File: config.mk
export PLATFORM = ihp-sg13g2
export DESIGN_NAME = gps_utc_local
export DESIGN_NICKNAME = d
export VERILOG_FILES = /design/src/rtl/gps_pkg.sv /design/src/rtl/gps_days_in_month.sv /design/src/rtl/gps_utc_local.sv
export SDC_FILE = /design/constraint.sdc
export NUM_CORES = 1
export LEC_CHECK = 0
export BUFFER_PORTS_ARGS = -buffer_cell sg13g2_buf_2
export CELL_PAD_IN_SITES_DETAIL_PLACEMENT = 0
export CELL_PAD_IN_SITES_GLOBAL_PLACEMENT = 1
export CORE_ASPECT_RATIO = 0.6
export CORE_UTILIZATION = 42
export DETAILED_ROUTE_END_ITERATION = 7
export GPL_TIMING_DRIVEN = 0
export HOLD_SLACK_MARGIN = 0.15
export PLACE_DENSITY = 0.8
export SLEW_MARGIN = 20
export SYNTH_ARGS = -nofsm -noshare
export SYNTH_HDL_FRONTEND = slang
export SYNTH_SLANG_ARGS = --single-unit
File: constraint.sdc
create_clock -name clk -period 2.69 [get_ports clk]
set_clock_uncertainty 0.1 [all_clocks]
set_input_delay 0.269 -clock clk [delete_from_list [all_inputs] [get_ports clk]]
set_output_delay 0.269 -clock clk [all_outputs]
set_load 0.01 [all_outputs]
File: src/rtl/gps_pkg.sv
// Shared state encoding, ASCII constants and conversion helpers for gps_utc_local.
// Declarations only: no latency, no flow control.
package gps_pkg;

  typedef enum logic [2:0] {
    ST_IDLE,
    ST_CHECK,
    ST_CONV,
    ST_ADJ,
    ST_ROLL,
    ST_OUT
  } state_t;

  localparam logic [7:0] ASCII_ZERO = 8'h30;
  localparam logic [7:0] ASCII_NINE = 8'h39;
  localparam logic [7:0] ASCII_DOT  = 8'h2E;

  function automatic logic [4:0] days_in_month(input logic [7:0] month,
                                               input logic [7:0] yy,
                                               input logic       leap_en);
    logic [4:0] days;
    case (month)
      8'd2:                    days = (leap_en && ((yy % 8'd4) == 8'd0)) ? 5'd29 : 5'd28;
      8'd4, 8'd6, 8'd9, 8'd11: days = 5'd30;
      default:                 days = 5'd31;
    endcase
    return days;
  endfunction

  function automatic logic is_digit(input logic [7:0] c);
    return (c >= ASCII_ZERO) && (c <= ASCII_NINE);
  endfunction

  // Only meaningful when both bytes are digits; garbage otherwise.
  function automatic logic [7:0] ascii2bin(input logic [15:0] pair);
    return (pair[15:8] - ASCII_ZERO) * 8'd10 + (pair[7:0] - ASCII_ZERO);
  endfunction

  function automatic logic [7:0] bin2bcd(input logic [7:0] v);
    logic [7:0] tens;
    tens = v / 8'd10;
    return (tens << 4) | (v - tens * 8'd10);
  endfunction

endpackage

File: src/rtl/gps_days_in_month.sv
// Combinational (month, yy) -> month length 28..31; zero latency, no flow control.
// GPS_LEAP_YEAR_EN defined: February of every yy%4==0 year has 29 days.
module gps_days_in_month
  import gps_pkg::*;
(
  input  logic [7:0] month,
  input  logic [7:0] yy,
  output logic [4:0] days
);

`ifdef GPS_LEAP_YEAR_EN
  localparam logic LEAP_EN = 1'b1;
`else
  localparam logic LEAP_EN = 1'b0;
`endif

  assign days = days_in_month(month, yy, LEAP_EN);

endmodule

File: src/rtl/gps_utc_local.sv
// ASCII GPRMC UTC time/date -> local BCD time/date; local_valid 5 clocks after capture.
// No backpressure: inputs are sampled once quiet; optional GPS_LEAP_YEAR_EN enables Feb 29.
module gps_utc_local
  import gps_pkg::*;
#(
  parameter int TZ_HOURS   = 8,
  parameter int STABLE_CYC = 100000
) (
  input  logic        clk,
  input  logic        rst_n,
  input  logic [71:0] time_in,
  input  logic [47:0] date_in,
  output logic [7:0]  loc_hour,
  output logic [7:0]  loc_min,
  output logic [7:0]  loc_sec,
  output logic [7:0]  loc_day,
  output logic [7:0]  loc_month,
  output logic [7:0]  loc_year,
  output logic        date_ok,
  output logic        local_valid,
  output logic        fmt_err
);

  localparam int              CW         = $clog2(STABLE_CYC + 1);
  localparam logic [CW-1:0]   STABLE_MAX = CW'(STABLE_CYC);
  localparam logic signed [7:0] TZ       = 8'(TZ_HOURS);

  state_t        state, state_nxt;
  logic [71:0]   time_q, snap_time;
  logic [47:0]   date_q, snap_date;
  logic [119:0]  last_pair;
  logic [CW-1:0] stab_cnt;
  logic          has_date;
  logic          capture;
  logic [7:0]    hh_b, mm_b, ss_b, yy_b, mo_b, dd_b;
  logic [7:0]    c_hh, c_mm, c_ss, c_yy, c_mo, c_dd;
  logic          time_dig_ok, date_dig_ok, chk_ok;
  logic [7:0]    prev_mo, prev_yy, next_mo, next_yy, dim_month, dim_year;
  logic [4:0]    dim;
  logic signed [7:0] h_sum;

  // The extractor rewrites fields a byte at a time, so wait for a quiet window.
  always_ff @(posedge clk or negedge rst_n) begin
    if (!rst_n) begin
      time_q   <= '0;
      date_q   <= '0;
      stab_cnt <= '0;
    end else begin
      time_q <= time_in;
      date_q <= date_in;
      if ((time_in != time_q) || (date_in != date_q))
        stab_cnt <= '0;
      else if (stab_cnt != STABLE_MAX)
        stab_cnt <= stab_cnt + CW'(1);
    end
  end

  assign capture = (state == ST_IDLE) && (stab_cnt == STABLE_MAX) &&
                   (time_q != '0) && ({time_q, date_q} != last_pair);

  always_comb begin
    time_dig_ok = (snap_time[23:16] == ASCII_DOT);
    for (int i = 0; i < 9; i++)
      if (i != 2) time_dig_ok = time_dig_ok & is_digit(snap_time[i*8 +: 8]);
    date_dig_ok = 1'b1;
    for (int i = 0; i < 6; i++)
      date_dig_ok = date_dig_ok & is_digit(snap_date[i*8 +: 8]);
  end

  assign c_hh = ascii2bin(snap_time[71:56]);
  assign c_mm = ascii2bin(snap_time[55:40]);
  assign c_ss = ascii2bin(snap_time[39:24]);
  assign c_yy = ascii2bin(snap_date[47:32]);
  assign c_mo = ascii2bin(snap_date[31:16]);
  assign c_dd = ascii2bin(snap_date[15:0]);

  assign chk_ok = time_dig_ok && (c_hh <= 8'd23) && (c_mm <= 8'd59) && (c_ss <= 8'd60) &&
                  (!has_date || (date_dig_ok && (c_mo >= 8'd1) && (c_mo <= 8'd12) &&
                                 (c_dd >= 8'd1) && (c_dd <= {3'd0, dim})));

  assign prev_mo = (mo_b == 8'd1) ? 8'd12 : mo_b - 8'd1;
  assign prev_yy = (mo_b != 8'd1) ? yy_b : ((yy_b == 8'd0) ? 8'd99 : yy_b - 8'd1);
  assign next_mo = (mo_b == 8'd12) ? 8'd1 : mo_b + 8'd1;
  assign next_yy = (mo_b != 8'd12) ? yy_b : ((yy_b == 8'd99) ? 8'd0 : yy_b + 8'd1);

  // One lookup serves CHECK (received month) and ROLL (current or previous month).
  assign dim_month = (state == ST_CHECK) ? c_mo : ((dd_b == 8'd0) ? prev_mo : mo_b);
  assign dim_year  = (state == ST_CHECK) ? c_yy : ((dd_b == 8'd0) ? prev_yy : yy_b);

  gps_days_in_month u_dim (
    .month (dim_month),
    .yy    (dim_year),
    .days  (dim)
  );

  assign h_sum = $signed(hh_b) + TZ;

  always_ff @(posedge clk or negedge rst_n) begin
    if (!rst_n) state <= ST_IDLE;
    else        state <= state_nxt;
  end

  always_comb begin
    state_nxt = state;
    case (state)
      ST_IDLE:  if (capture) state_nxt = ST_CHECK;
      ST_CHECK: state_nxt = chk_ok ? ST_CONV : ST_IDLE;
      ST_CONV:  state_nxt = ST_ADJ;
      ST_ADJ:   state_nxt = ST_ROLL;
      ST_ROLL:  state_nxt = ST_OUT;
      ST_OUT:   state_nxt = ST_IDLE;
      default:  state_nxt = ST_IDLE;
    endcase
  end

  always_ff @(posedge clk or negedge rst_n) begin
    if (!rst_n) begin
      snap_time   <= '0;
      snap_date   <= '0;
      last_pair   <= '0;
      has_date    <= 1'b0;
      hh_b        <= '0;
      mm_b        <= '0;
      ss_b        <= '0;
      yy_b        <= '0;
      mo_b        <= '0;
      dd_b        <= '0;
      loc_hour    <= '0;
      loc_min     <= '0;
      loc_sec     <= '0;
      loc_day     <= '0;
      loc_month   <= '0;
      loc_year    <= '0;
      date_ok     <= 1'b0;
      local_valid <= 1'b0;
      fmt_err     <= 1'b0;
    end else begin
      local_valid <= 1'b0;
      fmt_err     <= 1'b0;
      case (state)
        ST_IDLE: if (capture) begin
          snap_time <= time_q;
          snap_date <= date_q;
          last_pair <= {time_q, date_q};
          has_date  <= |date_q;
        end
        ST_CHECK: fmt_err <= !chk_ok;
        ST_CONV: begin
          hh_b <= c_hh;
          mm_b <= c_mm;
          ss_b <= c_ss;
          yy_b <= c_yy;
          mo_b <= c_mo;
          dd_b <= c_dd;
        end
        ST_ADJ: begin
          if (h_sum >= 8'sd24) begin
            hh_b <= $unsigned(h_sum - 8'sd24);
            if (has_date) dd_b <= dd_b + 8'd1;
          end else if (h_sum < 8'sd0) begin
            hh_b <= $unsigned(h_sum + 8'sd24);
            if (has_date) dd_b <= dd_b - 8'd1;
          end else begin
            hh_b <= $unsigned(h_sum);
          end
        end
        ST_ROLL: if (has_date) begin
          if (dd_b == 8'd0) begin
            dd_b <= {3'd0, dim};
            mo_b <= prev_mo;
            yy_b <= prev_yy;
          end else if (dd_b > {3'd0, dim}) begin
            dd_b <= 8'd1;
            mo_b <= next_mo;
            yy_b <= next_yy;
          end
        end
        ST_OUT: begin
          loc_hour    <= bin2bcd(hh_b);
          loc_min     <= bin2bcd(mm_b);
          loc_sec     <= bin2bcd(ss_b);
          date_ok     <= has_date;
          local_valid <= 1'b1;
          if (has_date) begin
            loc_day   <= bin2bcd(dd_b);
            loc_month <= bin2bcd(mo_b);
            loc_year  <= bin2bcd(yy_b);
          end
        end
        default: ;
      endcase
    end
  end

endmodule

==> results of run 1 <==
-- sequential cells by signal, indices dropped and copies added, names as in the netlist, 17 cells and up --
name	cells
date_q	48
snap_date	47
snap_time	72
stab_cnt	17
time_q	72
-- layout make-up --
class	instances	area, um^2	share of cell area [%]
plain buffers	423	3520	6.84
clock buffers	57	2590	5.02
multi-input cells	2002	22100	43.0
flip-flops and latches	360	17600	34.3
inverters	82	446	0.867
repair buffers	500	5130	9.96
-- synthesized netlist by cell type, types with 49 or more instances --
cell | count | area (um^2)
xor2_1 | 217 | 3150
nand2_1 | 199 | 1440
nor4_1 | 104 | 1130
nor3_1 | 72 | 653
dfrbpq_1 | 360 | 17600
nand3_1 | 68 | 617
o21ai_1 | 288 | 2610
a21oi_1 | 137 | 1240
buf_1 | 345 | 2500
a22oi_1 | 59 | 640
buf_2 | 51 | 463
inv_1 | 82 | 446
nor2_1 | 162 | 1180
nand4_1 | 72 | 784
a21o_1 | 49 | 622
mux2_1 | 129 | 2340
xnor2_1 | 203 | 2950
-- how the worst min path moves through the flow --
| stage | endpoint | from | cells after the start |
|---|---|---|---|
| floorplan | loc_month[3]$_DFFE_PN0P_ | loc_month[3]$_DFFE_PN0P_ | 2 |
| global placement | loc_sec[1]$_DFFE_PN0P_ | loc_sec[1]$_DFFE_PN0P_ | 2 |
| detailed placement | loc_hour[2]$_DFFE_PN0P_ | loc_hour[2]$_DFFE_PN0P_ | 2 |
| CTS | loc_hour[2]$_DFFE_PN0P_ | loc_hour[2]$_DFFE_PN0P_ | 2 |
| global route | loc_hour[3]$_DFFE_PN0P_ | loc_hour[3]$_DFFE_PN0P_ | 2 |
| finish | loc_hour[3]$_DFFE_PN0P_ | loc_hour[3]$_DFFE_PN0P_ | 2 |
-- what timing repair did --
action	4_1_cts	5_1_grt
gates resized for setup	20	26
pin swaps	3	17
hold buffers	120	0
setup endpoints to repair	117	118
setup buffers	0	10
endpoints found under the hold margin	120	0
-- cell families (layout without fill, tap and decap cells) --
logic type / Yosys count / count (layout)
and+or+nand+nor: 882 / 882
muxes: 129 / 129
DFF: 360 / 360
AOI/OAI and AO/OA: 571 / 571
buffers and inverters: 506 / 1062
xor gates and xnor gates: 420 / 420
-- through the flow --
| step | util, % | TNS (ps) |
|---|---|---|
| 2_1_floorplan | - | 0 |
| 3_3_place_gp | 44.2 | -833510 |
| 3_5_place_dp | 45.7 | -12610 |
| 4_1_cts | 50.2 | 0 |
| 5_1_grt | 50.4 | -18.6 |
| 6_report | 50.4 | 0 |
-- critical path, delay by kind of cell, from the launching register on --
kind | cells | cell delay [ps]
xor gates and xnor gates | 1 | 120
buffers and inverters | 8 | 1040
muxes | 1 | 170
DFF | 1 | 170
and+or+nand+nor | 5 | 870
-- routing by layer --
layer	share of wire, %	global-route usage, %	vias up	routed length [um]
Metal2	43	24.7	10800	52200
Metal1	-	-	11100	-
Metal5	0.91	0.103	-	1100
Metal3	51	22.2	989	61100
Metal4	4.8	0.378	89	5820
-- power by group through the flow --
stage | logic, W | registers [W] | clock network, W
3_3_place_gp | 0.000474 | 0.00744 | 0
4_1_cts | 0.000628 | 0.00728 | 0.00480
5_1_grt | 0.000678 | 0.00728 | 0.00499
3_5_place_dp | 0.000514 | 0.00734 | 0
6_report | 0.000641 | 0.00728 | 0.00480
2_1_floorplan | 0.000211 | 0.00734 | 0
==> out/results.ini, run 1 <==
[sta]
period_share_pct=96.7
fmax_mhz=385
slew_headroom_pct=80.0
worst_pin_slew_ps=501
final_max_slew_viol_count=0
setup_ws_ps=89.4
setup_viol=0
hold_ws_ps=180
period_minus_slack_ps=2600
fanout_violations=0
finalHoldViolations=0

[global_route]
grt_overflow_total=0
grt_pass1_wl_um=176000
grt_max_degree=9
antenna_found_initial=0
grt_pass1_vias=23000
grt_usage_pct=11.8

[setup_path]
r2r_slack_ps=90
r2r_end=snap_time[55]$_DFFE_PN0P_
slowest_delay_ps=300
crit_fanout=8
crit_path_top_delay_cell=nand4_1
cp_data_required_time_ps=2750
crit_path_frequent_cell=buf_4
critPathKind=reg2reg
end_kind=register
cp-endpoint=snap_time[55]$_DFFE_PN0P_
ff2ff_path_depth=15
crit_chain=buf_1, buf_1, xor2_1, nor4_1, nand4_1, nor4_2, nand4_1, nand4_1, buf_1, buf_4, buf_4, buf_4, buf_4, buf_8, mux2_1
cp.arrival_ps=2660
worstSetupStartpoint=snap_time[68]$_DFFE_PN0P_
timing.rr.start=snap_time[68]$_DFFE_PN0P_
start_kind=register

[pwr]
power_frac_comb_pct=5.0
powerDensity_nw_per_um2=247
p_clk_share_pct=37.7
intPower_w=0.0106
ir_drop_mv=7.51
p_seq_share_pct=57.2
netSwitchingPower_w=0.00209
power_w=0.0127
switching_share_pct=16.5
leakage_nw=3500

[layout]
drive_gt1_share_pct=10.3
final_cell_mix=buf_1, dfrbpq_1, o21ai_1
layout_commonest_cell=buf_1
n_antenna_cell=0
fillers=5729
fin_cells=3424
area.growth.synth_to_final_pct=18.1
final_area_um2=51500
fin_nets=3545

[place]
dpl_worst_slack_ps=-519
placedCellCount=3238
port_buffers=172
place.gp.congestion=0.543
dpl_cell_area_um2=46600
dpl.hpwl_um=96800

[synthesis]
ys_types=36
synthXorXnorAreaFrac_pct=14.0
avgSynthCellArea_um2=15.2
ys_seq_area_share_pct=40.5
ys_ff_latch=360
yosys_warnings=1
syn_nets=2990
synth_area_um2=43600
synthMuxAreaShare_pct=5.37
synthSimpleGateAreaFrac_pct=18.1
synth_compound_area_share_pct=13.0
synthesis.instances=2868
synthFlopType=dfrbpq_1
synth_comb_area_leader=simple AND/OR/NAND/NOR gates

[floorplan]
rows=65
initial_utilization_pct=42.7
die_w_um=451
dieArea_um2=128000
top_level_ports=173
die_h_um=285
nWellTaps=0
coreArea_um2=102000

[run_status]
outcome=finished, final reports clean

[hold_path]
min_path_type=reg2reg

[drt]
post-route-drc-count=0
vias=23000
avgRoutedWirePerCell_um=35.1
routed_wirelength_um=120000
vias_per_cell=6.71
drt-initial-drc-count=1577
drtAntennaViolNets=0
first_pass_iters=5

[flow_run]
maxCapViolations=0

[clocking]
clk_latency_ps=290
cts_max_level=3
cts_sinks=360
root_buffer=buf_16
cts_tree=built
cts_buffers=54
path_clk_slew_ps=30
clockBufferDepth=3

Power figures use the tool's default switching activity.
==> run 2: changes to the inputs <==
--- a/config.mk
+++ b/config.mk
@@ -8,12 +8,12 @@
 export BUFFER_PORTS_ARGS = -buffer_cell sg13g2_buf_2
 export CELL_PAD_IN_SITES_DETAIL_PLACEMENT = 0
 export CELL_PAD_IN_SITES_GLOBAL_PLACEMENT = 1
-export CORE_ASPECT_RATIO = 0.6
+export CORE_ASPECT_RATIO = 1.2
 export CORE_UTILIZATION = 42
 export DETAILED_ROUTE_END_ITERATION = 7
 export GPL_TIMING_DRIVEN = 0
 export HOLD_SLACK_MARGIN = 0.15
-export PLACE_DENSITY = 0.8
+export PLACE_DENSITY = 0.83
 export SLEW_MARGIN = 20
 export SYNTH_ARGS = -nofsm -noshare
 export SYNTH_HDL_FRONTEND = slang
==> constraint.sdc (replaced) <==
create_clock -name clk -period 2.2 [get_ports clk]
set_clock_uncertainty 0.1 [all_clocks]
set_input_delay 0.22 -clock clk [delete_from_list [all_inputs] [get_ports clk]]
set_output_delay 0.22 -clock clk [all_outputs]
set_load 0.01 [all_outputs]
==> out/results.ini, run 2 (same netlist as run 1, synthesis figures left out) <==
[run_status]
outcome=finished, final reports clean

[sta]
slew_headroom_pct=85.2  ; +5.2 points
period_minus_slack_ps=2200  ; -403 ps
worst_pin_slew_ps=371  ; -130 ps
period_share_pct=99.9  ; +3.2 points
tns_ps=0  ; unchanged
rsz0062_at_grt=yes
final_max_slew_viol_count=0  ; unchanged
finalHoldViolations=0  ; unchanged
fanout_violations=0  ; unchanged
fmax_mhz=455  ; +18%
setup_viol=0  ; unchanged

[setup_path]
end_kind=register
r2r_end=snap_time[64]$_DFFE_PN0P_
worstSetupStartpoint=date_q[3]$_DFF_PN0_
r2r_slack_ps=2  ; -90 ps
ff2ff_path_depth=12  ; -3
crit_fanout=8  ; unchanged
start_kind=register
cp-endpoint=snap_time[64]$_DFFE_PN0P_
crit_chain=buf_1, xnor2_1, nand4_1, nor4_1, nand4_1, nand4_1, buf_8, buf_8, buf_16, buf_4, buf_8, mux2_1
timing.rr.start=date_q[3]$_DFF_PN0_
critPathKind=reg2reg
cp_data_required_time_ps=2260  ; -490 ps
slowest_delay_ps=280  ; -20 ps
cp.arrival_ps=2260  ; -400 ps
crit_path_top_delay_cell=nand4_1

[drt]
vias_per_cell=6.48  ; -3.4%
wl_metal4_um=7820  ; +34%
wl_metal3_um=49800  ; -19%
wl_metal2_um=54900  ; +5.1%
post-route-drc-count=0  ; unchanged
drtAntennaViolNets=0  ; unchanged
routed_wirelength_um=113000  ; -6.4%
avgRoutedWirePerCell_um=32.4  ; -7.7%
vias=22500  ; -2.1%
top_layer=Metal5
drt-initial-drc-count=1655  ; +4.9%
first_pass_iters=5  ; unchanged

[floorplan]
nWellTaps=0  ; unchanged
rows=92  ; +42%
die_h_um=388  ; +36%
coreArea_um2=102000  ; +0.14%
dieArea_um2=128000  ; -0.51%
top_level_ports=173  ; unchanged
die_w_um=329  ; -27%
initial_utilization_pct=42.7  ; -0.060 points

[clocking]
cts_buffers=54  ; unchanged
cts_sinks=360  ; unchanged
clk_latency_ps=290  ; about the same
root_buffer=buf_16
cts_max_level=3  ; unchanged
clockBufferDepth=3  ; unchanged
path_clk_slew_ps=20  ; about the same
cts_tree=built

[pwr]
powerDensity_nw_per_um2=294  ; +19%
power_frac_comb_pct=4.9  ; about the same
ir_drop_mv=10.7  ; +42%
netSwitchingPower_w=0.00250  ; +19%
p_seq_share_pct=57.6  ; +0.4 points
switching_share_pct=16.1  ; -0.34 points
intPower_w=0.0130  ; +22%
leakage_nw=3440  ; -1.8%
p_clk_share_pct=37.5  ; -0.2 points

[layout]
area.growth.synth_to_final_pct=21.1
fin_nets=3592  ; +1.3%
drive_gt1_share_pct=13.5  ; +3.3 points
reg.largest.list=snap_time (72), time_q (72), date_q (48)
final_area_um2=52800  ; +2.5%
layout_commonest_cell=buf_1
n_antenna_cell=0  ; unchanged
final_cell_mix=buf_1, dfrbpq_1, o21ai_1

[place]
place.gp.congestion=0.552  ; +1.6%
dpl.hpwl_um=86600  ; -11%
dpl_cell_area_um2=46600  ; about the same
port_buffers=172  ; unchanged

[global_route]
grt_usage_pct=11.2  ; -0.60 points
grt_max_degree=9  ; unchanged
grt_pass1_wl_um=166000  ; -5.6%
antenna_found_initial=0  ; unchanged
grt_pass1_vias=22600  ; -1.8%
grt_overflow_total=0  ; unchanged

[hold_path]
min_path_type=reg2reg

[flow_run]
maxCapViolations=0  ; unchanged

[run 2: cell count changes in the layout (fill, tap and decap cells not counted), sizes merged]
cell / change
buf: +47
[run 2: what timing repair did]
item                                    4_1_cts  5_1_grt
setup buffers                                37       62
pin swaps                                    69       75
hold endpoints to repair                    120        0
endpoints found under the setup margin      166      151
gates resized for setup                     131      101
hold buffers                                120        0
[run 2: through the flow]
stage	setup slack, ps	hold WS, ps	power (W)	utilization (%)	std cells
final	2.15	177	0.0155	51.6	3471
after global routing	-146	198	0.0158	51.6	3471
after global placement	-2940	172	0.00967	44.2	3040
after detailed placement	-898	175	0.00959	45.6	3239
after floorplan	139	152	0.00923	-	2868
after CTS	0.0751	183	0.0155	50.8	3427
[run 2: worst min-delay path by stage]
stage,startpoint,to,depth (start not counted)
after floorplan,date_in[0],date_q[0]$_DFF_PN0_,0
after global placement,loc_month[6]$_DFFE_PN0P_,loc_month[6]$_DFFE_PN0P_,2
after detailed placement,loc_month[6]$_DFFE_PN0P_,loc_month[6]$_DFFE_PN0P_,2
after CTS,loc_month[6]$_DFFE_PN0P_,loc_month[6]$_DFFE_PN0P_,2
after global routing,loc_year[0]$_DFFE_PN0P_,loc_year[0]$_DFFE_PN0P_,2
final,loc_month[6]$_DFFE_PN0P_,loc_month[6]$_DFFE_PN0P_,2
[run 2: area by class of cell]
type	instances	area (um^2)
flip-flops and latches	360	17700
fillers	5753	49400
multi-input cells	2002	22400
repair buffers	589	6370
inverters	82	450
plain buffers	381	3290
clock buffers	57	2590
[run 2: metal layers]
metal | vias up | track usage, %
Metal3 | 754 | 17.9
Metal2 | 10600 | 26.7
Metal5 | - | 0
Metal4 | 12 | 1.19
Metal1 | 11200 | -
[run 2: critical path, delay by kind of cell (launching register included)]
family | cells | cell delay [ps]
buf+inv | 6 | 650
flops | 1 | 170
mux | 1 | 150
simple gates | 4 | 720
xor+xnor | 1 | 270
[run 2: power groups by stage]
stage / sequential [W] / combinational (W) / clock, W
after floorplan: 0.00898 / 0.000258 / 0
after global placement: 0.00909 / 0.000576 / 0
after detailed placement: 0.00897 / 0.000617 / 0
after CTS: 0.00892 / 0.000748 / 0.00581
after global routing: 0.00893 / 0.000810 / 0.00604
final: 0.00893 / 0.000766 / 0.00580
==> run 3: changes to the inputs <==
--- a/config.mk
+++ b/config.mk
@@ -13,7 +13,7 @@
 export DETAILED_ROUTE_END_ITERATION = 7
 export GPL_TIMING_DRIVEN = 0
 export HOLD_SLACK_MARGIN = 0.15
-export PLACE_DENSITY = 0.83
+export PLACE_DENSITY = 0.8
 export SLEW_MARGIN = 20
 export SYNTH_ARGS = -nofsm -noshare
 export SYNTH_HDL_FRONTEND = slang
==> constraint.sdc (replaced) <==
create_clock -name clk -period 2.1 [get_ports clk]
set_clock_uncertainty 0.1 [all_clocks]
set_input_delay 0.21 -clock clk [delete_from_list [all_inputs] [get_ports clk]]
set_output_delay 0.21 -clock clk [all_outputs]
set_load 0.01 [all_outputs]
==> out/results.ini, run 3 (same netlist as run 1, synthesis figures left out) <==
[layout]
fin_nets=3633  ; +1.1%
reg.largest.list=snap_time (72), time_q (72), date_q (48)
area.growth.synth_to_final_pct=25.2
layout_commonest_cell=buf_1
drive_gt1_share_pct=15.2  ; +1.6 points
final_area_um2=54600  ; +3.4%
n_antenna_cell=0  ; unchanged
final_cell_mix=buf_1, dfrbpq_1, o21ai_1

[pwr]
switching_share_pct=16.4  ; +0.30 points
p_clk_share_pct=37.6  ; about the same
intPower_w=0.0136  ; +4.8%
power_w=0.0163  ; +5.1%
netSwitchingPower_w=0.00268  ; +7.1%
ir_drop_mv=8.80  ; -17%
power_frac_comb_pct=4.9  ; about the same
powerDensity_nw_per_um2=299  ; +1.7%
leakage_nw=3410  ; -0.73%
p_seq_share_pct=57.5  ; about the same

[setup_path]
crit_chain=buf_1, xor2_1, nor4_1, nand4_1, nor4_2, nand4_1, nand4_1, buf_1, inv_2, buf_8, buf_16, buf_16, buf_16, buf_16, o21ai_1
cp.arrival_ps=2350  ; +90 ps
end_kind=register
crit_path_frequent_cell=buf_16
critPathKind=reg2reg
start_kind=register
crit_path_top_delay_cell=nor4_1
cp_data_required_time_ps=2160  ; -100 ps
slowest_delay_ps=250  ; -30 ps
crit_fanout=8  ; unchanged

[sta]
setup_ws_ps=-189  ; -192 ps
worst_pin_slew_ps=401  ; +30.2 ps
slew_headroom_pct=84.0  ; -1.2 points
final_max_slew_viol_count=0  ; unchanged
finalHoldViolations=0  ; unchanged
rsz0062_at_grt=yes
period_share_pct=109  ; +9.1 points
period_minus_slack_ps=2290  ; +91.6 ps
fmax_mhz=437  ; -4.0%
setup_viol=135  ; +135
fanout_violations=0  ; unchanged

[place]
place.gp.congestion=0.558  ; +1.1%
dpl.hpwl_um=89400  ; +3.3%
port_buffers=172  ; unchanged
dpl_cell_area_um2=46600  ; about the same

[floorplan]
initial_utilization_pct=42.7  ; unchanged
top_level_ports=173  ; unchanged
coreArea_um2=102000  ; unchanged
rows=92  ; unchanged
dieArea_um2=128000  ; unchanged
die_w_um=329  ; unchanged
nWellTaps=0  ; unchanged
die_h_um=388  ; unchanged

[drt]
wl_metal3_um=49400  ; -0.94%
wl_metal2_um=58500  ; +6.5%
vias_per_cell=6.71  ; +3.4%
wl_metal4_um=9630  ; +23%
drtAntennaViolNets=0  ; unchanged
first_pass_iters=6  ; +1
avgRoutedWirePerCell_um=33.5  ; +3.2%
drt-initial-drc-count=1767  ; +6.8%
routed_wirelength_um=118000  ; +4.4%
post-route-drc-count=0  ; unchanged
vias=23600  ; +4.7%

[clocking]
cts_tree=built
cts_sinks=360  ; unchanged
root_buffer=buf_16
cts_buffers=54  ; unchanged
path_clk_slew_ps=30  ; about the same
cts_max_level=3  ; unchanged
clockBufferDepth=3  ; unchanged
clk_latency_ps=290  ; about the same

[hold_path]
min_path_type=reg2reg

[global_route]
grt_max_degree=9  ; unchanged
grt_pass1_vias=22600  ; +0.40%
grt_overflow_total=0  ; unchanged
grt_pass1_wl_um=170000  ; +2.8%
grt_usage_pct=11.6  ; +0.33 points
antenna_found_initial=0  ; unchanged

[run_status]
outcome=finished, violations left
violations=negative setup slack

[flow_run]
maxCapViolations=0  ; unchanged

==> run 3: cell count changes in the layout (fill, tap and decap cells not counted), sizes merged <==
cell  before  now
buf      907  948
==> run 3: layout make-up <==
type / count / area (um^2)
fillers: 5460 / 47600
repair buffers: 651 / 7760
flip-flops and latches: 360 / 17700
inverters: 82 / 454
clock buffers: 57 / 2590
plain buffers: 360 / 3540
multi-input cells: 2002 / 22500
==> run 3: critical path: cells and delay by family, from the launching register on <==
kind	cells	cell delay, ps
xor+xnor	1	190
flops	1	170
compound gates	1	80
simple gates	5	860
buf+inv	8	750
==> run 3: path summary, 6_finish.rpt <==
kind | slack (ps) | from | end | cells past startpoint
setup / recovery | -190 | time_q[64]$_DFF_PN0_ | snap_time[54]$_DFFE_PN0P_ | 15
min in group asynchronous | 540 | rst_n | snap_date[0]$_DFFE_PN0P_ | 3
hold / removal | 180 | loc_month[5]$_DFFE_PN0P_ | loc_month[5]$_DFFE_PN0P_ | 2
setup reg to reg | -190 | time_q[64]$_DFF_PN0_ | snap_time[54]$_DFFE_PN0P_ | 15
max in group asynchronous | 500 | rst_n | loc_month[1]$_DFFE_PN0P_ | 6
hold reg to reg | 180 | loc_month[5]$_DFFE_PN0P_ | loc_month[5]$_DFFE_PN0P_ | 2
==> run 3: stage by stage <==
step	hold slack [ps]	utilization, %	setup WS (ps)	TNS [ps]	std cells
2_1_floorplan	142	-	39.2	0	2868
3_3_place_gp	174	44.2	-3040	-1049950	3040
3_5_place_dp	175	45.6	-1040	-88390	3238
4_1_cts	183	51.5	-133	-1220	3451
5_1_grt	195	53.4	-231	-21200	3512
6_report	180	53.4	-189	-13970	3512
==> run 3: repair_timing <==
item	in CTS	in global routing
endpoints found under the hold margin	120	0
pin swaps	118	75
gates cloned	0	0
gates resized for setup	214	170
setup buffers	83	80
setup endpoints to repair	171	166
hold buffers	120	0
==> run 3: routing by layer <==
metal | share of wire (%) | global-route usage, %
Metal3 | 42 | 17.3
Metal2 | 50 | 28.8
Metal4 | 8.2 | 1.32
Metal5 | 0.11 | 0.0135
==> run 3: power groups by stage <==
stage	combinational [W]	clock, W	sequential, W
global placement	0.000608	0	0.00952
floorplan	0.000270	0	0.00940
detailed placement	0.000652	0	0.00940
global route	0.000845	0.00636	0.00937
finish	0.000800	0.00613	0.00936
CTS	0.000778	0.00611	0.00935
